--- src/rtl/axi_lite_master_if.sv ---
// -----------------------------------------------------------------------------
// axi_lite_master_if
// AXI4-Lite bus bundle between the register-bus initiator and its slave.
//
// Parameters:
//   DATA_WIDTH  data bus width (32)
//   ADDR_WIDTH  address bus width
//
// Signals (direction as seen by the master modport):
//   awaddr/awvalid out, awready in        write address channel
//   wdata/wstrb/wvalid out, wready in     write data channel
//   bresp/bvalid in, bready out           write response channel
//   araddr/arvalid out, arready in        read address channel
//   rdata/rresp/rvalid in, rready out     read data channel
// -----------------------------------------------------------------------------
interface axi_lite_master_if #(
   parameter int DATA_WIDTH = 32,
   parameter int ADDR_WIDTH = 32
);
   logic [ADDR_WIDTH-1:0]     awaddr;
   logic                      awvalid;
   logic                      awready;
   logic [DATA_WIDTH-1:0]     wdata;
   logic [DATA_WIDTH/8-1:0]   wstrb;
   logic                      wvalid;
   logic                      wready;
   logic [1:0]                bresp;
   logic                      bvalid;
   logic                      bready;
   logic [ADDR_WIDTH-1:0]     araddr;
   logic                      arvalid;
   logic                      arready;
   logic [DATA_WIDTH-1:0]     rdata;
   logic [1:0]                rresp;
   logic                      rvalid;
   logic                      rready;

   modport master (
      output awaddr, awvalid, input awready,
      output wdata, wstrb, wvalid, input wready,
      input bresp, bvalid, output bready,
      output araddr, arvalid, input arready,
      input rdata, rresp, rvalid, output rready
   );

   modport slave (
      input awaddr, awvalid, output awready,
      input wdata, wstrb, wvalid, output wready,
      output bresp, bvalid, input bready,
      input araddr, arvalid, output arready,
      output rdata, rresp, rvalid, input rready
   );
endinterface

--- src/rtl/axi_lite_master.sv ---
// -----------------------------------------------------------------------------
// axi_lite_master
// Single-outstanding AXI4-Lite initiator. Each accepted command becomes one
// AXI-Lite write or read; each command yields exactly one response on the
// rsp_* valid/ready port. Every output is driven straight from a register.
//
// Ports:
//   ap_clk, ap_rst_n              clock, asynchronous active-low reset
//   cmd_valid/cmd_ready           command handshake
//   cmd_write/addr/wdata/wstrb    command payload (1 = write)
//   rsp_valid/rsp_ready           response handshake
//   rsp_rdata/rsp_resp/rsp_write  response payload (rdata is 0 for writes)
//   m_axi                         AXI-Lite bus (axi_lite_master_if.master)
//   timeout_err                   sticky watchdog flag
//
// Optional feature: define AXIL_MASTER_TIMEOUT_EN to build the watchdog that
// sets timeout_err after TIMEOUT_CYCLES cycles waiting on the slave. Without
// it timeout_err is tied to 0.
// -----------------------------------------------------------------------------
module axi_lite_master #(
   parameter int DATA_WIDTH     = 32,
   parameter int ADDR_WIDTH     = 32,
   parameter int TIMEOUT_CYCLES = 1024
) (
   input  logic                    ap_clk,
   input  logic                    ap_rst_n,
   input  logic                    cmd_valid,
   output logic                    cmd_ready,
   input  logic                    cmd_write,
   input  logic [ADDR_WIDTH-1:0]   cmd_addr,
   input  logic [DATA_WIDTH-1:0]   cmd_wdata,
   input  logic [DATA_WIDTH/8-1:0] cmd_wstrb,
   output logic                    rsp_valid,
   input  logic                    rsp_ready,
   output logic [DATA_WIDTH-1:0]   rsp_rdata,
   output logic [1:0]              rsp_resp,
   output logic                    rsp_write,
   axi_lite_master_if.master       m_axi,
   output logic                    timeout_err
);
   typedef enum logic [2:0] {IDLE, WR_REQ, WR_RESP, RD_REQ, RD_DATA, RSP} state_t;

   state_t                  state_reg, state_next;
   logic                    cmd_ready_reg, cmd_ready_next;
   logic [ADDR_WIDTH-1:0]   addr_reg, addr_next;
   logic [DATA_WIDTH-1:0]   wdata_reg, wdata_next;
   logic [DATA_WIDTH/8-1:0] wstrb_reg, wstrb_next;
   logic                    write_reg, write_next;
   logic                    awvalid_reg, awvalid_next;
   logic                    wvalid_reg, wvalid_next;
   logic                    bready_reg, bready_next;
   logic                    arvalid_reg, arvalid_next;
   logic                    rready_reg, rready_next;
   logic                    aw_done_reg, aw_done_next;
   logic                    w_done_reg, w_done_next;
   logic                    rsp_valid_reg, rsp_valid_next;
   logic [DATA_WIDTH-1:0]   rsp_rdata_reg, rsp_rdata_next;
   logic [1:0]              rsp_resp_reg, rsp_resp_next;
   logic                    rsp_write_reg, rsp_write_next;
   logic                    aw_hs, w_hs;

   assign aw_hs = awvalid_reg && m_axi.awready;
   assign w_hs  = wvalid_reg && m_axi.wready;

   always_ff @(posedge ap_clk or negedge ap_rst_n) begin
      if (!ap_rst_n) begin
         state_reg     <= IDLE;
         cmd_ready_reg <= 1'b0;
         addr_reg      <= '0;
         wdata_reg     <= '0;
         wstrb_reg     <= '0;
         write_reg     <= 1'b0;
         awvalid_reg   <= 1'b0;
         wvalid_reg    <= 1'b0;
         bready_reg    <= 1'b0;
         arvalid_reg   <= 1'b0;
         rready_reg    <= 1'b0;
         aw_done_reg   <= 1'b0;
         w_done_reg    <= 1'b0;
         rsp_valid_reg <= 1'b0;
         rsp_rdata_reg <= '0;
         rsp_resp_reg  <= 2'b00;
         rsp_write_reg <= 1'b0;
      end else begin
         state_reg     <= state_next;
         cmd_ready_reg <= cmd_ready_next;
         addr_reg      <= addr_next;
         wdata_reg     <= wdata_next;
         wstrb_reg     <= wstrb_next;
         write_reg     <= write_next;
         awvalid_reg   <= awvalid_next;
         wvalid_reg    <= wvalid_next;
         bready_reg    <= bready_next;
         arvalid_reg   <= arvalid_next;
         rready_reg    <= rready_next;
         aw_done_reg   <= aw_done_next;
         w_done_reg    <= w_done_next;
         rsp_valid_reg <= rsp_valid_next;
         rsp_rdata_reg <= rsp_rdata_next;
         rsp_resp_reg  <= rsp_resp_next;
         rsp_write_reg <= rsp_write_next;
      end
   end

   // Next-state logic also computes the next value of every registered output,
   // so outputs change on the same edge as the state they belong to.
   always_comb begin
      state_next     = state_reg;
      cmd_ready_next = cmd_ready_reg;
      addr_next      = addr_reg;
      wdata_next     = wdata_reg;
      wstrb_next     = wstrb_reg;
      write_next     = write_reg;
      awvalid_next   = awvalid_reg;
      wvalid_next    = wvalid_reg;
      bready_next    = bready_reg;
      arvalid_next   = arvalid_reg;
      rready_next    = rready_reg;
      aw_done_next   = aw_done_reg;
      w_done_next    = w_done_reg;
      rsp_valid_next = rsp_valid_reg;
      rsp_rdata_next = rsp_rdata_reg;
      rsp_resp_next  = rsp_resp_reg;
      rsp_write_next = rsp_write_reg;
      unique case (state_reg)
         IDLE: begin
            if (cmd_valid && cmd_ready_reg) begin
               addr_next      = cmd_addr;
               wdata_next     = cmd_wdata;
               wstrb_next     = cmd_wstrb;
               write_next     = cmd_write;
               cmd_ready_next = 1'b0;
               aw_done_next   = 1'b0;
               w_done_next    = 1'b0;
               if (cmd_write) begin
                  awvalid_next = 1'b1;
                  wvalid_next  = 1'b1;
                  state_next   = WR_REQ;
               end else begin
                  arvalid_next = 1'b1;
                  state_next   = RD_REQ;
               end
            end else begin
               // Raises cmd_ready on the first edge after reset release.
               cmd_ready_next = 1'b1;
            end
         end
         WR_REQ: begin
            if (aw_hs) begin
               awvalid_next = 1'b0;
               aw_done_next = 1'b1;
            end
            if (w_hs) begin
               wvalid_next = 1'b0;
               w_done_next = 1'b1;
            end
            // Handshakes completing this cycle count as done, so a joint
            // AW/W handshake moves on without an extra cycle.
            if ((aw_done_reg || aw_hs) && (w_done_reg || w_hs)) begin
               bready_next = 1'b1;
               state_next  = WR_RESP;
            end
         end
         WR_RESP: begin
            if (m_axi.bvalid) begin
               bready_next    = 1'b0;
               rsp_valid_next = 1'b1;
               rsp_resp_next  = m_axi.bresp;
               rsp_rdata_next = '0;
               rsp_write_next = write_reg;
               state_next     = RSP;
            end
         end
         RD_REQ: begin
            if (m_axi.arready) begin
               arvalid_next = 1'b0;
               rready_next  = 1'b1;
               state_next   = RD_DATA;
            end
         end
         RD_DATA: begin
            if (m_axi.rvalid) begin
               rready_next    = 1'b0;
               rsp_valid_next = 1'b1;
               rsp_resp_next  = m_axi.rresp;
               rsp_rdata_next = m_axi.rdata;
               rsp_write_next = write_reg;
               state_next     = RSP;
            end
         end
         RSP: begin
            if (rsp_ready) begin
               rsp_valid_next = 1'b0;
               cmd_ready_next = 1'b1;
               state_next     = IDLE;
            end
         end
         default: state_next = IDLE;
      endcase
   end

   assign cmd_ready     = cmd_ready_reg;
   assign rsp_valid     = rsp_valid_reg;
   assign rsp_rdata     = rsp_rdata_reg;
   assign rsp_resp      = rsp_resp_reg;
   assign rsp_write     = rsp_write_reg;
   assign m_axi.awaddr  = addr_reg;
   assign m_axi.awvalid = awvalid_reg;
   assign m_axi.wdata   = wdata_reg;
   assign m_axi.wstrb   = wstrb_reg;
   assign m_axi.wvalid  = wvalid_reg;
   assign m_axi.bready  = bready_reg;
   assign m_axi.araddr  = addr_reg;
   assign m_axi.arvalid = arvalid_reg;
   assign m_axi.rready  = rready_reg;

`ifdef AXIL_MASTER_TIMEOUT_EN
   localparam logic [15:0] TIMEOUT_LIMIT = 16'(TIMEOUT_CYCLES);

   logic [15:0] wd_cnt_reg;
   logic        timeout_err_reg;
   logic        waiting;

   assign waiting = (state_reg == WR_REQ) || (state_reg == WR_RESP) ||
                    (state_reg == RD_REQ) || (state_reg == RD_DATA);

   // Flag is set on the edge the count reaches the limit, i.e. visible right
   // after TIMEOUT_CYCLES cycles spent waiting. The count saturates.
   always_ff @(posedge ap_clk or negedge ap_rst_n) begin
      if (!ap_rst_n) begin
         wd_cnt_reg      <= 16'd0;
         timeout_err_reg <= 1'b0;
      end else if (state_reg == IDLE && state_next != IDLE) begin
         wd_cnt_reg <= 16'd0;
      end else if (waiting) begin
         if (wd_cnt_reg != 16'hFFFF) begin
            wd_cnt_reg <= wd_cnt_reg + 16'd1;
         end
         if (wd_cnt_reg + 16'd1 == TIMEOUT_LIMIT) begin
            timeout_err_reg <= 1'b1;
         end
      end
   end

   assign timeout_err = timeout_err_reg;
`else
   assign timeout_err = 1'b0;
`endif
endmodule

--- src/flat_wrapper.sv ---
// flat-port wrapper written by rule: the top's interface ports become plain ports
module axi_lite_master_flat 
#(
   parameter int DATA_WIDTH     = 32,
   parameter int ADDR_WIDTH     = 32,
   parameter int TIMEOUT_CYCLES = 1024
)
  (ap_clk, ap_rst_n, cmd_valid, cmd_ready, cmd_write, cmd_addr, cmd_wdata, cmd_wstrb, rsp_valid, rsp_ready, rsp_rdata, rsp_resp, rsp_write, timeout_err, m_axi_awaddr, m_axi_awvalid, m_axi_awready, m_axi_wdata, m_axi_wstrb, m_axi_wvalid, m_axi_wready, m_axi_bresp, m_axi_bvalid, m_axi_bready, m_axi_araddr, m_axi_arvalid, m_axi_arready, m_axi_rdata, m_axi_rresp, m_axi_rvalid, m_axi_rready);
  axi_lite_master_if #(.DATA_WIDTH(DATA_WIDTH), .ADDR_WIDTH(ADDR_WIDTH)) m_axi_i ();
  input  logic ap_clk;
  input  logic ap_rst_n;
  input  logic cmd_valid;
  output logic cmd_ready;
  input  logic cmd_write;
  input  logic [ADDR_WIDTH-1:0] cmd_addr;
  input  logic [DATA_WIDTH-1:0] cmd_wdata;
  input  logic [DATA_WIDTH/8-1:0] cmd_wstrb;
  output logic rsp_valid;
  input  logic rsp_ready;
  output logic [DATA_WIDTH-1:0] rsp_rdata;
  output logic [1:0] rsp_resp;
  output logic rsp_write;
  output logic timeout_err;
  output wire logic [$bits(m_axi_i.awaddr)-1:0] m_axi_awaddr;
  output wire logic [$bits(m_axi_i.awvalid)-1:0] m_axi_awvalid;
  input wire logic [$bits(m_axi_i.awready)-1:0] m_axi_awready;
  output wire logic [$bits(m_axi_i.wdata)-1:0] m_axi_wdata;
  output wire logic [$bits(m_axi_i.wstrb)-1:0] m_axi_wstrb;
  output wire logic [$bits(m_axi_i.wvalid)-1:0] m_axi_wvalid;
  input wire logic [$bits(m_axi_i.wready)-1:0] m_axi_wready;
  input wire logic [$bits(m_axi_i.bresp)-1:0] m_axi_bresp;
  input wire logic [$bits(m_axi_i.bvalid)-1:0] m_axi_bvalid;
  output wire logic [$bits(m_axi_i.bready)-1:0] m_axi_bready;
  output wire logic [$bits(m_axi_i.araddr)-1:0] m_axi_araddr;
  output wire logic [$bits(m_axi_i.arvalid)-1:0] m_axi_arvalid;
  input wire logic [$bits(m_axi_i.arready)-1:0] m_axi_arready;
  input wire logic [$bits(m_axi_i.rdata)-1:0] m_axi_rdata;
  input wire logic [$bits(m_axi_i.rresp)-1:0] m_axi_rresp;
  input wire logic [$bits(m_axi_i.rvalid)-1:0] m_axi_rvalid;
  output wire logic [$bits(m_axi_i.rready)-1:0] m_axi_rready;
  assign m_axi_awaddr = m_axi_i.awaddr;
  assign m_axi_awvalid = m_axi_i.awvalid;
  assign m_axi_i.awready = m_axi_awready;
  assign m_axi_wdata = m_axi_i.wdata;
  assign m_axi_wstrb = m_axi_i.wstrb;
  assign m_axi_wvalid = m_axi_i.wvalid;
  assign m_axi_i.wready = m_axi_wready;
  assign m_axi_i.bresp = m_axi_bresp;
  assign m_axi_i.bvalid = m_axi_bvalid;
  assign m_axi_bready = m_axi_i.bready;
  assign m_axi_araddr = m_axi_i.araddr;
  assign m_axi_arvalid = m_axi_i.arvalid;
  assign m_axi_i.arready = m_axi_arready;
  assign m_axi_i.rdata = m_axi_rdata;
  assign m_axi_i.rresp = m_axi_rresp;
  assign m_axi_i.rvalid = m_axi_rvalid;
  assign m_axi_rready = m_axi_i.rready;
  axi_lite_master #(.DATA_WIDTH(DATA_WIDTH), .ADDR_WIDTH(ADDR_WIDTH), .TIMEOUT_CYCLES(TIMEOUT_CYCLES)) u_core (.ap_clk(ap_clk), .ap_rst_n(ap_rst_n), .cmd_valid(cmd_valid), .cmd_ready(cmd_ready), .cmd_write(cmd_write), .cmd_addr(cmd_addr), .cmd_wdata(cmd_wdata), .cmd_wstrb(cmd_wstrb), .rsp_valid(rsp_valid), .rsp_ready(rsp_ready), .rsp_rdata(rsp_rdata), .rsp_resp(rsp_resp), .rsp_write(rsp_write), .m_axi(m_axi_i), .timeout_err(timeout_err));
endmodule
--- config.mk ---
export PLATFORM = ihp-sg13g2
export DESIGN_NAME = axi_lite_master_flat
export DESIGN_NICKNAME = d
export VERILOG_FILES = /design/src/rtl/axi_lite_master_if.sv /design/src/rtl/axi_lite_master.sv /design/src/flat_wrapper.sv
export SDC_FILE = /design/constraint.sdc
export NUM_CORES = 1
export LEC_CHECK = 0
export BUFFER_PORTS_ARGS = -buffer_cell sg13g2_buf_4
export CORE_MARGIN = 25
export CORE_UTILIZATION = 47
export DETAILED_ROUTE_END_ITERATION = 8
export PLACE_DENSITY = 0.82
export SLEW_MARGIN = 20
export SYNTH_ARGS = -nofsm -noshare
export SYNTH_HDL_FRONTEND = slang
export SYNTH_SLANG_ARGS = --single-unit
--- constraint.sdc ---
create_clock -name ap_clk -period 1.2 [get_ports ap_clk]
set_input_delay 0.12 -clock ap_clk [delete_from_list [all_inputs] [get_ports ap_clk]]
set_output_delay 0.12 -clock ap_clk [all_outputs]
set_load 0.005 [all_outputs]
# After elaboration in Yosys (flattened, before gate mapping)
# Cells that the tools add are included.
# op_classes
reduce_logical	26
eq_ne	15
mux	45
# ops
op	count
32-bit 2-to-1 mux	2
32-bit case mux with 2 select lines	1
1-bit 2-to-1 mux	21
3-bit 2-to-1 mux	6
1-bit case mux with 2 select lines	9
3-bit case mux with 6 select lines	1
4-bit AND reduction	4
3-bit AND reduction	5
2-bit inequality test, second input constant	6
2-bit nonzero test	6
2-bit by 1-bit inequality test with 1-bit output, second input constant	4
3-bit by 2-bit equality test with 1-bit output, second input constant	2
3-bit equality test, second input constant	2
2-bit 2-to-1 mux	3
6-bit AND reduction	1
1-bit logical AND	4
2-bit case mux with 2 select lines	1
2-bit AND reduction	2
3-bit by 1-bit equality test with 1-bit output, second input constant	1
3-bit zero test	1
1-bit case mux with 3 select lines	1
3-bit nonzero test	1
1-bit logical OR	2
# totals
input_bits	114
out_inout_bits	143
regBits	116
wordCells	103

# Depth between registers and ports, before layout
# Gate-level depths: netlist (run 1).
# logic_depth
word_depth	5
depth_mapped	7
depth_no_buf	4

# Least setup slack after synthesis (run 1)
# No wires, ideal clock.
# synth_timing
kind	flip-flop to flip-flop
startpoint	reg u_core.state_reg[0]
endpoint	reg u_core.addr_reg[10], in the netlist u_core.m_axi.araddr[10]
period_less_slack_ps	947
setup_time_ps	122
path_buffers	2
stages_incl_launch_ff	6
required_ps	1078
slack_ps	253
t_arrival_ps	825
cell_sequence	dfrbpq_1 -> nand3b_1 -> nor3_2 -> buf_8 -> buf_8 -> mux2_1
# synth_between
elab_chain_len	2
# synth_rtl
item	line_no	source
from (decl)	axi_lite_master.sv:43	state_t state_reg, state_next;
from (signal assigned)	axi_lite_master.sv:85	state_reg <= state_next;
3-bit zero test	axi_lite_master.sv:125	unique case (state_reg)
2-bit AND reduction (no source line)	--	
to (signal assigned)	axi_lite_master.sv:87	addr_reg <= addr_next;
to (decl)	axi_lite_master.sv:45	logic [ADDR_WIDTH-1:0] addr_reg, addr_next;
# Every way passes these cells.
# A chain may end at the register's enable or synchronous reset.

# Worst setup path in the final report (run 1)
# layout_timing
startpoint	reg u_core.state_reg[0]
endpoint	reg u_core.rsp_rdata_reg[21], in the netlist u_core.rsp_rdata[21]
# layout_between
elab_chain_len	3
elab_cells_between_ends	7
classes_between	eq/ne (4); mux (1); reduce/logical (2)
# layout_rtl
item	line_no	source
3-bit equality test / 3-bit by 2-bit equality test with 1-bit output (equally long branches)	axi_lite_master.sv:125	
2-bit inequality test (no source line) / 2-bit nonzero test (equally long branches)	--	
3-bit AND reduction (no source line)	--	
to (signal assigned)	axi_lite_master.sv:99	rsp_rdata_reg <= rsp_rdata_next;
to (decl)	axi_lite_master.sv:57	logic [DATA_WIDTH-1:0] rsp_rdata_reg, rsp_rdata_next;
# Several ways; a longest one is shown, not always the timed one.

==> qor.csv, run 1 <==
stage,metric,value,unit
sta,hold_ws,30.6,ps
drt,drtIter0Drc,241,
sta,slew_violations,0,
drt,drc,0,
grt,grt_antenna_before_repair,0,
clock_network,cts-root-buf,buf_4,
yosys,ys_seq_elements,116,
clock_network,clkTransAtPathRegs,40,ps
critical_path,cpPeakStageDelay,180,ps
yosys,ys_warn_count,1,
power,p_leak,371,nW
sta,worst_pin_slew,279,ps
clock_network,numCtsBuffers,49,
finish,area_growth,73.3,%
critical_path,path_buf_inv,3,
clock_network,cts_tree,done,
run_status,status,"finished, violations left",
run_status,violations,fanout limit,
power,ir_worst_vdd,14.6,mV
floorplanning,core,18000,µm²
sta,slew_headroom,88.9,%
finish,fillers,504,
drt,ant_nets,0,
place,gp_congestion,0.587,
floorplanning,rows,35,
drt,wire_per_inst,35.5,µm
yosys,netlist_area,8850,µm²
critical_path,cp.arrival,1420,ps
floorplanning,initial_core_util,49.1,%
clock_network,clock_path_buffers,3,
place,portBuffers,255,
grt,grt_overflow,0,
worst_hold_path,hold_class,in2async,
yosys,synth.distinct_cells,27,
grt,grt_pass1_vias,4948,
yosys,synth_seq_area_share,64.2,%
critical_path,cp_slowest_cell,dfrbpq_1,
drt,vias,4684,
floorplanning,die_x,187,µm
clock_network,clock_latency,430,ps
floorplanning,dieHeight,187,µm
sta,rsz0062_at_grt,yes,
drt,viasPerCell,5.61,
critical_path,path_cells,buf_1 > inv_2 > and2_2 > nand2_2 > buf_2 > o21ai_1,
critical_path,crit_family,buffers and inverters,
critical_path,worst-path-max-fanout,8,
power,power-per-cell-area,1170,nW/µm²
grt,grt_max_degree,17,
critical_path,critPathKind,reg2reg,
yosys,syn_avg_cell_area,22.1,µm²
sta,fmax,871,MHz
sta,hold_viol_final,0,
sta,skew,9.40,ps
critical_path,cp-start-kind,register,
place,dp_hpwl,19700,µm
clock_network,cts.sinks,116,
grt,grt_pass1_wl,42900,µm
yosys,netlist_instances,400,
floorplanning,die_area,35000,µm²
clock_network,h-tree-depth,5,
finish,drive_gt1_share,39.5,%
drt,first_pass_iters,5,
sta,fin_crit,1150,ps
floorplanning,nWellTaps,0,
finish,final_util,85.0,%
grt,track_usage,11.2,%
critical_path,end_kind,register,
sta,fin_crit_sh,95.7,%
finish,num_antenna_cells,0,
finish,final_nets,939,
drt,wirelength,29700,µm
floorplanning,io-pin-count,257,
flow_run,maxCapViolCount,0,
critical_path,cp_data_required_time,1470,ps
yosys,synth_nets,514,
sta,drv_fanout,1,
sta,finalSetupViolations,0,
## layer usage
metal   track usage (%)  vias to the layer above  wire length [µm]  share of wire [%]
Metal1                -                     2254                 -                  -
Metal2             29.7                     2270             16500                 56
Metal3             16.1                      158             11900                 40
Metal4            0.435                        2              1190                4.0
Metal5                0                        -                 0                  0
## final timing paths
path | cells after the start | startpoint | slack (ps) | to
min reg2reg | 2 | u_core.rsp_rdata[30] | 290 | u_core.rsp_rdata[30]
max | 6 | u_core.state_reg[0] | 50 | u_core.rsp_rdata[21]
min | 2 | ap_rst_n | 30 | u_core.rsp_rdata[29]
min in group ap_clk | 5 | cmd_valid | 60 | u_core.state_reg[0]
max reg2reg | 6 | u_core.state_reg[0] | 50 | u_core.rsp_rdata[21]
max in group asynchronous | 3 | ap_rst_n | 770 | u_core.m_axi.wstrb[1]
## synth_stat cells
library cell	number	area, µm²
nor2_1	6	43.5
or2_1	1	9.07
nand3_1	3	27.2
and4_1	1	14.5
and2_1	2	18.1
a21o_1	4	50.8
inv_1	38	207
nand3b_1	4	50.8
nor2b_1	2	18.1
dfrbpq_1	116	5680
mux2_1	75	1360
a21oi_1	13	118
buf_1	34	247
nand2_1	37	269
buf_8	8	189
o21ai_1	36	327
nor3_1	1	9.07
and2_2	1	10.9
buf_4	3	43.5
buf_2	6	54.4
nor2b_2	1	12.7
nand2b_1	2	18.1
nand2_2	1	10.9
a22oi_1	1	10.8
nand4_1	2	21.8
tielo	1	7.26
nor3_2	1	16.3
## power by group
| part | internal [mW] | switching, mW | total [mW] |
|---|---|---|---|
| clock | 2.01 | 1.23 | 3.23 |
| combinational | 3.79 | 2.16 | 5.95 |
| sequential | 7.87 | 0.961 | 8.83 |
| total | 13.7 | 4.35 | 18.0 |
## stage by stage
stage / cells / setup TNS (ps) / worst slack, ps / cell area, µm² / total power, mW
global route: 835 / -55.4 / -19.1 / 15300 / 18.8
floorplan: 400 / 0 / 253 / 8850 / 10.6
global placement: 657 / 0 / 96.0 / 12500 / 14.0
CTS: 829 / 0 / 14.4 / 15300 / 17.7
finish: 835 / 0 / 52.1 / 15300 / 18.0
detailed placement: 657 / 0 / 33.1 / 12500 / 14.2
## worst reg2reg max path: stages, from the launching register on
cell	delay (ps)
dfrbpq_1	180
buf_1	140
inv_2	80
and2_2	140
nand2_2	130
buf_2	160
o21ai_1	160
## final cells by class
cell class | instances | area [µm²] | share of cell area (%)
multi-input cells | 194 | 2420 | 15.8
clock buffers | 49 | 856 | 5.58
flip-flops and latches | 116 | 5680 | 37.1
tie cells | 1 | 7.26 | 0.0473
repair buffers | 425 | 6100 | 39.8
inverters | 38 | 209 | 1.36
clock inverters | 12 | 65.3 | 0.426
## cells by family after synthesis
kind of cell,synth area share [%]
AO/OA/AOI/OAI,5.72
buffers and inverters,8.37
flip-flops,64.2
multiplexers,15.4
other,0.0820
AND/OR/NAND/NOR,6.21
## placed cells by master, fill, tap and decap left out, types with 13 or more instances in the layout
master	n
inv_1	49
buf_1	39
dlygate4sd3_1	111
buf_8	23
buf_4	291
o21ai_1	36
mux2_1	75
a21oi_1	13
dfrbpq_1	115
nand2_1	37
## what timing repair did
item,CTS,global route
endpoints found under the hold margin,113,0
setup endpoints to repair,0,57
hold buffers,111,0
setup buffers,0,6
resized for setup,0,11
Power figures use the tool's default switching activity.
==> inputs of run 2 (changes only) <==
--- a/config.mk
+++ b/config.mk
@@ -5,11 +5,12 @@
 export SDC_FILE = /design/constraint.sdc
 export NUM_CORES = 1
 export LEC_CHECK = 0
+export ABC_AREA = 1
 export BUFFER_PORTS_ARGS = -buffer_cell sg13g2_buf_4
 export CORE_MARGIN = 25
-export CORE_UTILIZATION = 47
+export CORE_UTILIZATION = 48
 export DETAILED_ROUTE_END_ITERATION = 8
-export PLACE_DENSITY = 0.82
+export PLACE_DENSITY = 0.83
 export SLEW_MARGIN = 20
 export SYNTH_ARGS = -nofsm -noshare
 export SYNTH_HDL_FRONTEND = slang
==> run 2 against run 1 <==
Net effect: the run still ends with fanout limit unresolved; cell area fell by 0.77%; synthesized cell count rose by 6.3%; clock power increased by 1%; die area shrank 0.78%; non-clock buffer count decreased by 9; core utilization is 0.36 points lower; clock skew increased by 3.7 ps; final cell count is 2.3% higher; sequential power decreased by 2.9%; clock-buffer cell count stayed put; flip-flop and latch count stayed put; largest power group unchanged; global-route usage is 0.98 points higher.
==> qor.csv, run 2 <==
stage,metric,value,unit,change
clock_network,clock_latency,420,ps,about the same
power,power.share.sequential,48.9,%,about the same
sta,skew,13.1,ps,+3.73 ps
drt,vias,4789,,+2.2%
power,p_leak,381,nW,+2.7%
drt,wire_per_inst,37.3,µm,+5.0%
yosys,synthFlopType,dfrbpq_1,,
clock_network,cts-root-buf,buf_4,,
finish,layout_common_cells,"buf_4 (290), dfrbpq_1 (115), dlygate4sd3_1 (109), mux2_1 (68), nand2_1 (61)",,
critical_path,worst-path-max-fanout,8,,unchanged
critical_path,cp_slowest_cell,dfrbpq_1,,
floorplanning,initial_core_util,49.7,%,+0.69 points
clock_network,clock_path_buffers,3,,unchanged
critical_path,cp.arrival,1410,ps,about the same
worst_hold_path,hold_class,in2reg,,
clock_network,cts.sinks,116,,unchanged
critical_path,path_cells,nor2_2 > nand3_1 > nand2_2 > buf_8 > buf_2 > o21ai_1,,
clock_network,cts_tree,done,,
sta,slew_violations,0,,unchanged
floorplanning,core,18000,µm²,-0.35%
sta,fmax,879,MHz,+0.86%
power,p_switching,4.42,mW,+1.7%
drt,viasPerCell,5.61,,about the same
yosys,netlist_top_cells_area,"dfrbpq_1 (64%), mux2_1 (14%), nand2_1 (5.0%)",,
place,dp_hpwl,20300,µm,+3.1%
power,p_sw_share,25.2,%,+1.1 points
finish,num_antenna_cells,0,,unchanged
yosys,synth_seq_area_share,63.6,%,-0.67 points
power,ir_worst_vdd,11.1,mV,-24%
drt,drc,0,,unchanged
floorplanning,io-pin-count,257,,unchanged
yosys,synth_top_area_share,63.6,%,-0.67 points
finish,drive_gt1_share,38.3,%,-1.2 points
power,clockPowerShare,18.7,%,+0.7 points
power,pwr-share-comb,32.4,%,-0.6 points
yosys,yosys-top-cells-count,"dfrbpq_1 (116), mux2_1 (68), nand2_1 (61)",,
drt,ant_nets,0,,unchanged
clock_network,h-tree-depth,5,,unchanged
grt,grt_max_degree,17,,unchanged
finish,final_nets,958,,+2.0%
grt,track_usage,12.1,%,+0.98 points
yosys,synth.distinct_cells,22,,-19%
sta,hold_viol_final,0,,unchanged
yosys,ys_warn_count,1,,unchanged
finish,layout_commonest_cell,buf_4,,
finish,area_growth,70.2,%,
floorplanning,dieHeight,186,µm,-0.39%
critical_path,cp_data_required_time,1470,ps,about the same
sta,finalSetupViolations,0,,unchanged
grt,grt_antenna_before_repair,0,,unchanged
yosys,synth_nets,539,,+4.9%
grt,grt_overflow,0,,unchanged
power,p_int,13.1,mW,-4.2%
critical_path,cpPeakStageDelay,270,ps,+90 ps
clock_network,clkTransAtPathRegs,50,ps,about the same
finish,regArea,5680,µm²,unchanged
grt,grt_pass1_wl,45300,µm,+5.5%
floorplanning,nWellTaps,0,,unchanged
yosys,netlist_area,8940,µm²,+1.0%
flow_run,maxCapViolCount,0,,unchanged
critical_path,end_kind,register,,
yosys,synth_top_cell_by_area,dfrbpq_1,,
drt,first_pass_iters,4,,-1
yosys,ys_seq_elements,116,,unchanged
finish,multi_input_area,2420,µm²,+0.23%
yosys,syn_avg_cell_area,21.0,µm²,-4.9%
power,power-per-cell-area,1150,nW/µm²,-2.0%
finish,fillers,447,,-11%
sta,worst_pin_slew,243,ps,-36.6 ps
sta,slew_headroom,90.3,%,+1.5 points
drt,drtIter0Drc,342,,+42%
clock_network,numCtsBuffers,49,,unchanged
yosys,yosysMostFrequentCell,dfrbpq_1,,
floorplanning,die_area,34800,µm²,-0.78%
sta,setup_tns,0,ps,unchanged
sta,fin_crit,1140,ps,-9.78 ps
floorplanning,die_x,186,µm,-0.39%
critical_path,cp-start-kind,register,,
run_status,violations,fanout limit,,
sta,rsz0062_at_grt,no,,
sta,fin_crit_sh,94.8,%,-0.81 points
sta,hold_ws,17.3,ps,-13.3 ps
place,gp_congestion,0.619,,+5.5%
drt,wirelength,31900,µm,+7.4%
sta,drv_fanout,1,,unchanged
critical_path,critPathKind,reg2reg,,
yosys,netlist_instances,425,,+6.3%
grt,grt_pass1_vias,4996,,+0.97%
run_status,status,"finished, violations left",,
floorplanning,rows,35,,unchanged
place,portBuffers,255,,unchanged
[run 2: cell types whose count changed after synthesis, sizes merged, moves of 3 or more]
cell | before | now
nand2 | 38 | 62
inv | 38 | 49
nand3 | 3 | 11
mux2 | 75 | 68
nor2 | 6 | 12
nand2b | 2 | 7
a21o | 4 | 0
nand3b | 4 | 0
and2 | 3 | 0
buf | 51 | 48
[run 2: per-stage QoR]
| step | power, mW | cell area (µm²) | util, % | setup slack [ps] | std cells |
|---|---|---|---|---|---|
| 2_1_floorplan | 10.3 | 8940 | - | 302 | 425 |
| 3_3_place_gp | 13.4 | 12500 | 69.4 | 147 | 680 |
| 3_5_place_dp | 13.6 | 12500 | 69.4 | 89.6 | 680 |
| 4_1_cts | 17.1 | 15200 | 84.5 | 70.2 | 850 |
| 5_1_grt | 18.2 | 15200 | 84.7 | 1.75 | 854 |
| 6_report | 17.5 | 15200 | 84.7 | 61.9 | 854 |
[run 2: area by class of cell]
class | instances | area share, %
multi-input cells | 211 | 15.9
tie cells | 1 | 0.0477
clock buffers | 49 | 5.63
repair buffers | 416 | 38.8
flip-flops and latches | 116 | 37.4
clock inverters | 12 | 0.429
inverters | 49 | 1.79
[run 2: kinds of logic after synthesis]
kind of cell / share of synthesized area (%)
simple gates: 8.63
other cells: 0.0812
buf+inv: 9.26
compound gates: 4.67
flops: 63.6
mux: 13.8
[run 2: per-layer routing]
layer / vias to the layer above / wire length, µm / share of wire [%] / global-route usage (%)
Metal5: - / 9 / 0.028 / 0
Metal4: 2 / 1040 / 3.2 / 0.378
Metal3: 138 / 14300 / 45 / 18.7
Metal2: 2355 / 16600 / 52 / 31.0
Metal1: 2294 / - / - / -
[run 2: final timing paths]
path	startpoint	to	slack (ps)	cells past startpoint
max	u_core.state_reg[0]	u_core.rsp_rdata[3]	60	6
max in group asynchronous	ap_rst_n	u_core.m_axi.araddr[1]	710	3
min in group asynchronous	ap_rst_n	u_core.m_axi.wdata[24]	50	2
min	m_axi_wready	u_core.w_done_reg	20	4
min reg2reg	u_core.rsp_rdata[23]	u_core.rsp_rdata[23]	310	2
max reg2reg	u_core.state_reg[0]	u_core.rsp_rdata[3]	60	6
[run 2: worst max-delay path: cells and delay by family (launching register included)]
kind,cells,cell delay (ps)
buffers and inverters,2,240
AOI/OAI and AO/OA,1,160
and+or+nand+nor,3,310
DFF,1,270
[run 2: timing repair]
action / in CTS / in global routing
setup buffers: 0 / 4
hold buffers: 109 / 0
endpoints found under the hold margin: 110 / 0
resized for setup: 0 / 5
endpoints found under the setup margin: 0 / 22
[run 2: power groups by stage]
stage / registers, mW / clock network [mW] / logic (mW)
4_1_cts: 8.43 / 3.19 / 5.44
6_report: 8.57 / 3.27 / 5.68
2_1_floorplan: 8.21 / 0 / 2.13
5_1_grt: 8.69 / 3.46 / 6.06
3_5_place_dp: 8.46 / 0 / 5.15
3_3_place_gp: 8.38 / 0 / 5.04
==> inputs of run 3 (changes only) <==
--- a/config.mk
+++ b/config.mk
@@ -11,6 +11,7 @@
 export CORE_UTILIZATION = 48
 export DETAILED_ROUTE_END_ITERATION = 8
 export PLACE_DENSITY = 0.83
+export REMOVE_ABC_BUFFERS = 1
 export SLEW_MARGIN = 20
 export SYNTH_ARGS = -nofsm -noshare
 export SYNTH_HDL_FRONTEND = slang
==> run 3 against run 2 <==
Net effect: the flow still finishes with violations (fanout limit); first-iteration DRC count rose by 20%; critical path depth fell by 1; clock power rose by 2%; clock-buffer cell count did not move; sequential power rose by 4.2%; register-to-register slack improved by 20 ps; core utilization rose by 0.33 points; critical endpoint is now u_core.m_axi.araddr[24]; largest power group unchanged.
==> qor.csv, run 3 (synthesis results as in run 2) <==
stage,metric,value,unit,change
critical_path,path_buf_inv,2,,unchanged
sta,rsz0062_at_grt,no,,
power,power.share.sequential,48.2,%,-0.7 points
floorplanning,core,18000,µm²,unchanged
finish,drive_gt1_share,39.3,%,+0.96 points
critical_path,cp-start-kind,register,,
finish,layout_commonest_cell,buf_4,,
flow_run,maxCapViolCount,0,,unchanged
power,clockPowerShare,18.0,%,-0.7 points
sta,fin_ws,77.5,ps,+15.6 ps
floorplanning,nWellTaps,0,,unchanged
critical_path,end_kind,register,,
place,dp_hpwl,20900,µm,+3.0%
power,p_switching,4.84,mW,+9.5%
finish,area_growth,70.9,%,
sta,fin_crit,1120,ps,-15.6 ps
drt,wire_per_inst,38.7,µm,+3.6%
critical_path,cpPeakStageDelay,220,ps,-50 ps
place,pre_cts_slack,67.3,ps,-22.3 ps
clock_network,cts.sinks,116,,unchanged
finish,num_antenna_cells,0,,unchanged
power,ir_worst_vdd,18.6,mV,+67%
place,portBuffers,255,,unchanged
drt,metal4RoutedLength,1630,µm,+57%
power,power-per-cell-area,1210,nW/µm²,+5.4%
drt,metal3WireLength,14400,µm,+1.1%
run_status,status,"finished, violations left",,
sta,finalSetupViolations,0,,unchanged
grt,track_usage,12.7,%,+0.51 points
critical_path,path_cells,nand2_1 > nand2b_2 > buf_2 > buf_2 > mux2_1,,
sta,hold_viol_final,0,,unchanged
floorplanning,die_area,34800,µm²,unchanged
finish,final_area,15300,µm²,+0.39%
grt,grt_max_degree,17,,unchanged
grt,grt_overflow,0,,unchanged
critical_path,worst-path-max-fanout,8,,unchanged
clock_network,cts-root-buf,buf_4,,
sta,skew,12.0,ps,-1.11 ps
floorplanning,initial_core_util,49.7,%,unchanged
drt,wirelength,33100,µm,+3.8%
critical_path,crit_family,buffers and inverters,,
critical_path,critPathKind,reg2reg,,
power,pwr-share-comb,33.7,%,+1.3 points
floorplanning,die_x,186,µm,unchanged
clock_network,clkTransAtPathRegs,40,ps,about the same
finish,final_nets,960,,+0.21%
critical_path,cp_slowest_cell,dfrbpq_1,,
sta,worst_pin_slew,330,ps,+87.1 ps
critical_path,crit_top_cell,buf_2,,
clock_network,clock_latency,430,ps,about the same
floorplanning,rows,35,,unchanged
clock_network,numCtsBuffers,49,,unchanged
power,p_int,13.7,mW,+4.5%
clock_network,cts_tree,done,,
power,p_sw_share,26.1,%,+0.90 points
drt,drtIter0Drc,409,,+20%
drt,vias,4899,,+2.3%
drt,viasPerCell,5.72,,+2.1%
sta,fin_crit_sh,93.5,%,-1.3 points
clock_network,clock_path_buffers,3,,unchanged
worst_hold_path,hold_class,in2reg,,
sta,slew_headroom,86.8,%,-3.5 points
sta,fmax,891,MHz,+1.4%
drt,ant_nets,0,,unchanged
sta,drv_fanout,1,,unchanged
critical_path,cp.arrival,1410,ps,about the same
drt,drc,0,,unchanged
clock_network,h-tree-depth,5,,unchanged
grt,grt_pass1_wl,46600,µm,+2.9%
run_status,violations,fanout limit,,
place,place_area,12500,µm²,+0.23%
power,p_leak,376,nW,-1.3%
place,gp_congestion,0.614,,-0.87%
grt,grt_pass1_vias,5111,,+2.3%
floorplanning,dieHeight,186,µm,unchanged
floorplanning,io-pin-count,257,,unchanged
drt,drt-metal2-wl,17000,µm,+2.9%
grt,grt_antenna_before_repair,0,,unchanged
critical_path,cp_data_required_time,1490,ps,+20 ps
sta,slew_violations,0,,unchanged
drt,first_pass_iters,4,,unchanged
finish,layout_common_cells,"buf_4 (292), dfrbpq_1 (113), dlygate4sd3_1 (111), mux2_1 (68), nand2_1 (61)",,
run 3: changes by cell type in the layout (fill, tap and decap cells not counted):
cell	previous run	this run
buf_2	11	16
dfrbpq_2	1	3
dfrbpq_1	115	113
buf_1	38	31
dlygate4sd3_1	109	111
buf_4	290	292
run 3: final timing paths:
kind / start / end / slack (ps) / cells after the start
max in group asynchronous: ap_rst_n / u_core.m_axi.araddr[12] / 330 / 4
worst max-delay path: u_core.cmd_ready / u_core.m_axi.araddr[24] / 80 / 5
min in group asynchronous: ap_rst_n / u_core.m_axi.wstrb[1] / 300 / 2
worst max register to register: u_core.cmd_ready / u_core.m_axi.araddr[24] / 80 / 5
worst min-delay path: m_axi_rvalid / u_core.rsp_rdata[6] / 80 / 6
worst min register to register: u_core.rsp_rdata[17] / u_core.rsp_rdata[17] / 300 / 2
run 3: area by class of cell:
class / count / area, µm²
fillers: 456 / 2690
clock inverters: 12 / 65.3
tie cells: 1 / 7.26
inverters: 49 / 272
flip-flops and latches: 116 / 5690
clock buffers: 49 / 856
repair buffers: 418 / 5970
multi-input cells: 211 / 2420
run 3: repair_timing:
action | CTS | global route
setup endpoints to repair | 0 | 45
resized for setup | 0 | 10
setup buffers | 0 | 2
hold endpoints to repair | 114 | 0
hold buffers | 111 | 0
run 3: power groups by stage:
stage / combinational (mW) / sequential (mW) / clock (mW)
floorplan: 1.73 / 8.26 / 0
global placement: 5.08 / 8.37 / 0
detailed placement: 5.21 / 8.44 / 0
CTS: 5.51 / 8.41 / 3.22
global route: 6.66 / 9.07 / 3.53
finish: 6.25 / 8.93 / 3.34
run 3: tightest hold or removal path: cells and delay by family:
family          cells  cell delay (ps)
compound gates      1               40
buf+inv             3              200
simple gates        2               90
run 3: through the flow:
stage | total power, mW | hold slack (ps) | instances | util [%] | setup TNS (ps)
2_1_floorplan | 9.99 | 217 | 377 | - | -29770
3_3_place_gp | 13.4 | 284 | 681 | 69.6 | 0
3_5_place_dp | 13.6 | 288 | 682 | 69.6 | 0
4_1_cts | 17.1 | 64.2 | 854 | 84.8 | 0
5_1_grt | 19.3 | 68.6 | 856 | 85.0 | 0
6_report | 18.5 | 76.4 | 856 | 85.0 | 0
run 3: per-layer routing:
layer / GRT usage [%] / share of wire (%) / vias up
Metal2: 32.7 / 51 / 2411
Metal1: - / - / 2293
Metal5: 0 / 0.0030 / -
Metal4: 0.417 / 4.9 / 2
Metal3: 19.0 / 44 / 193
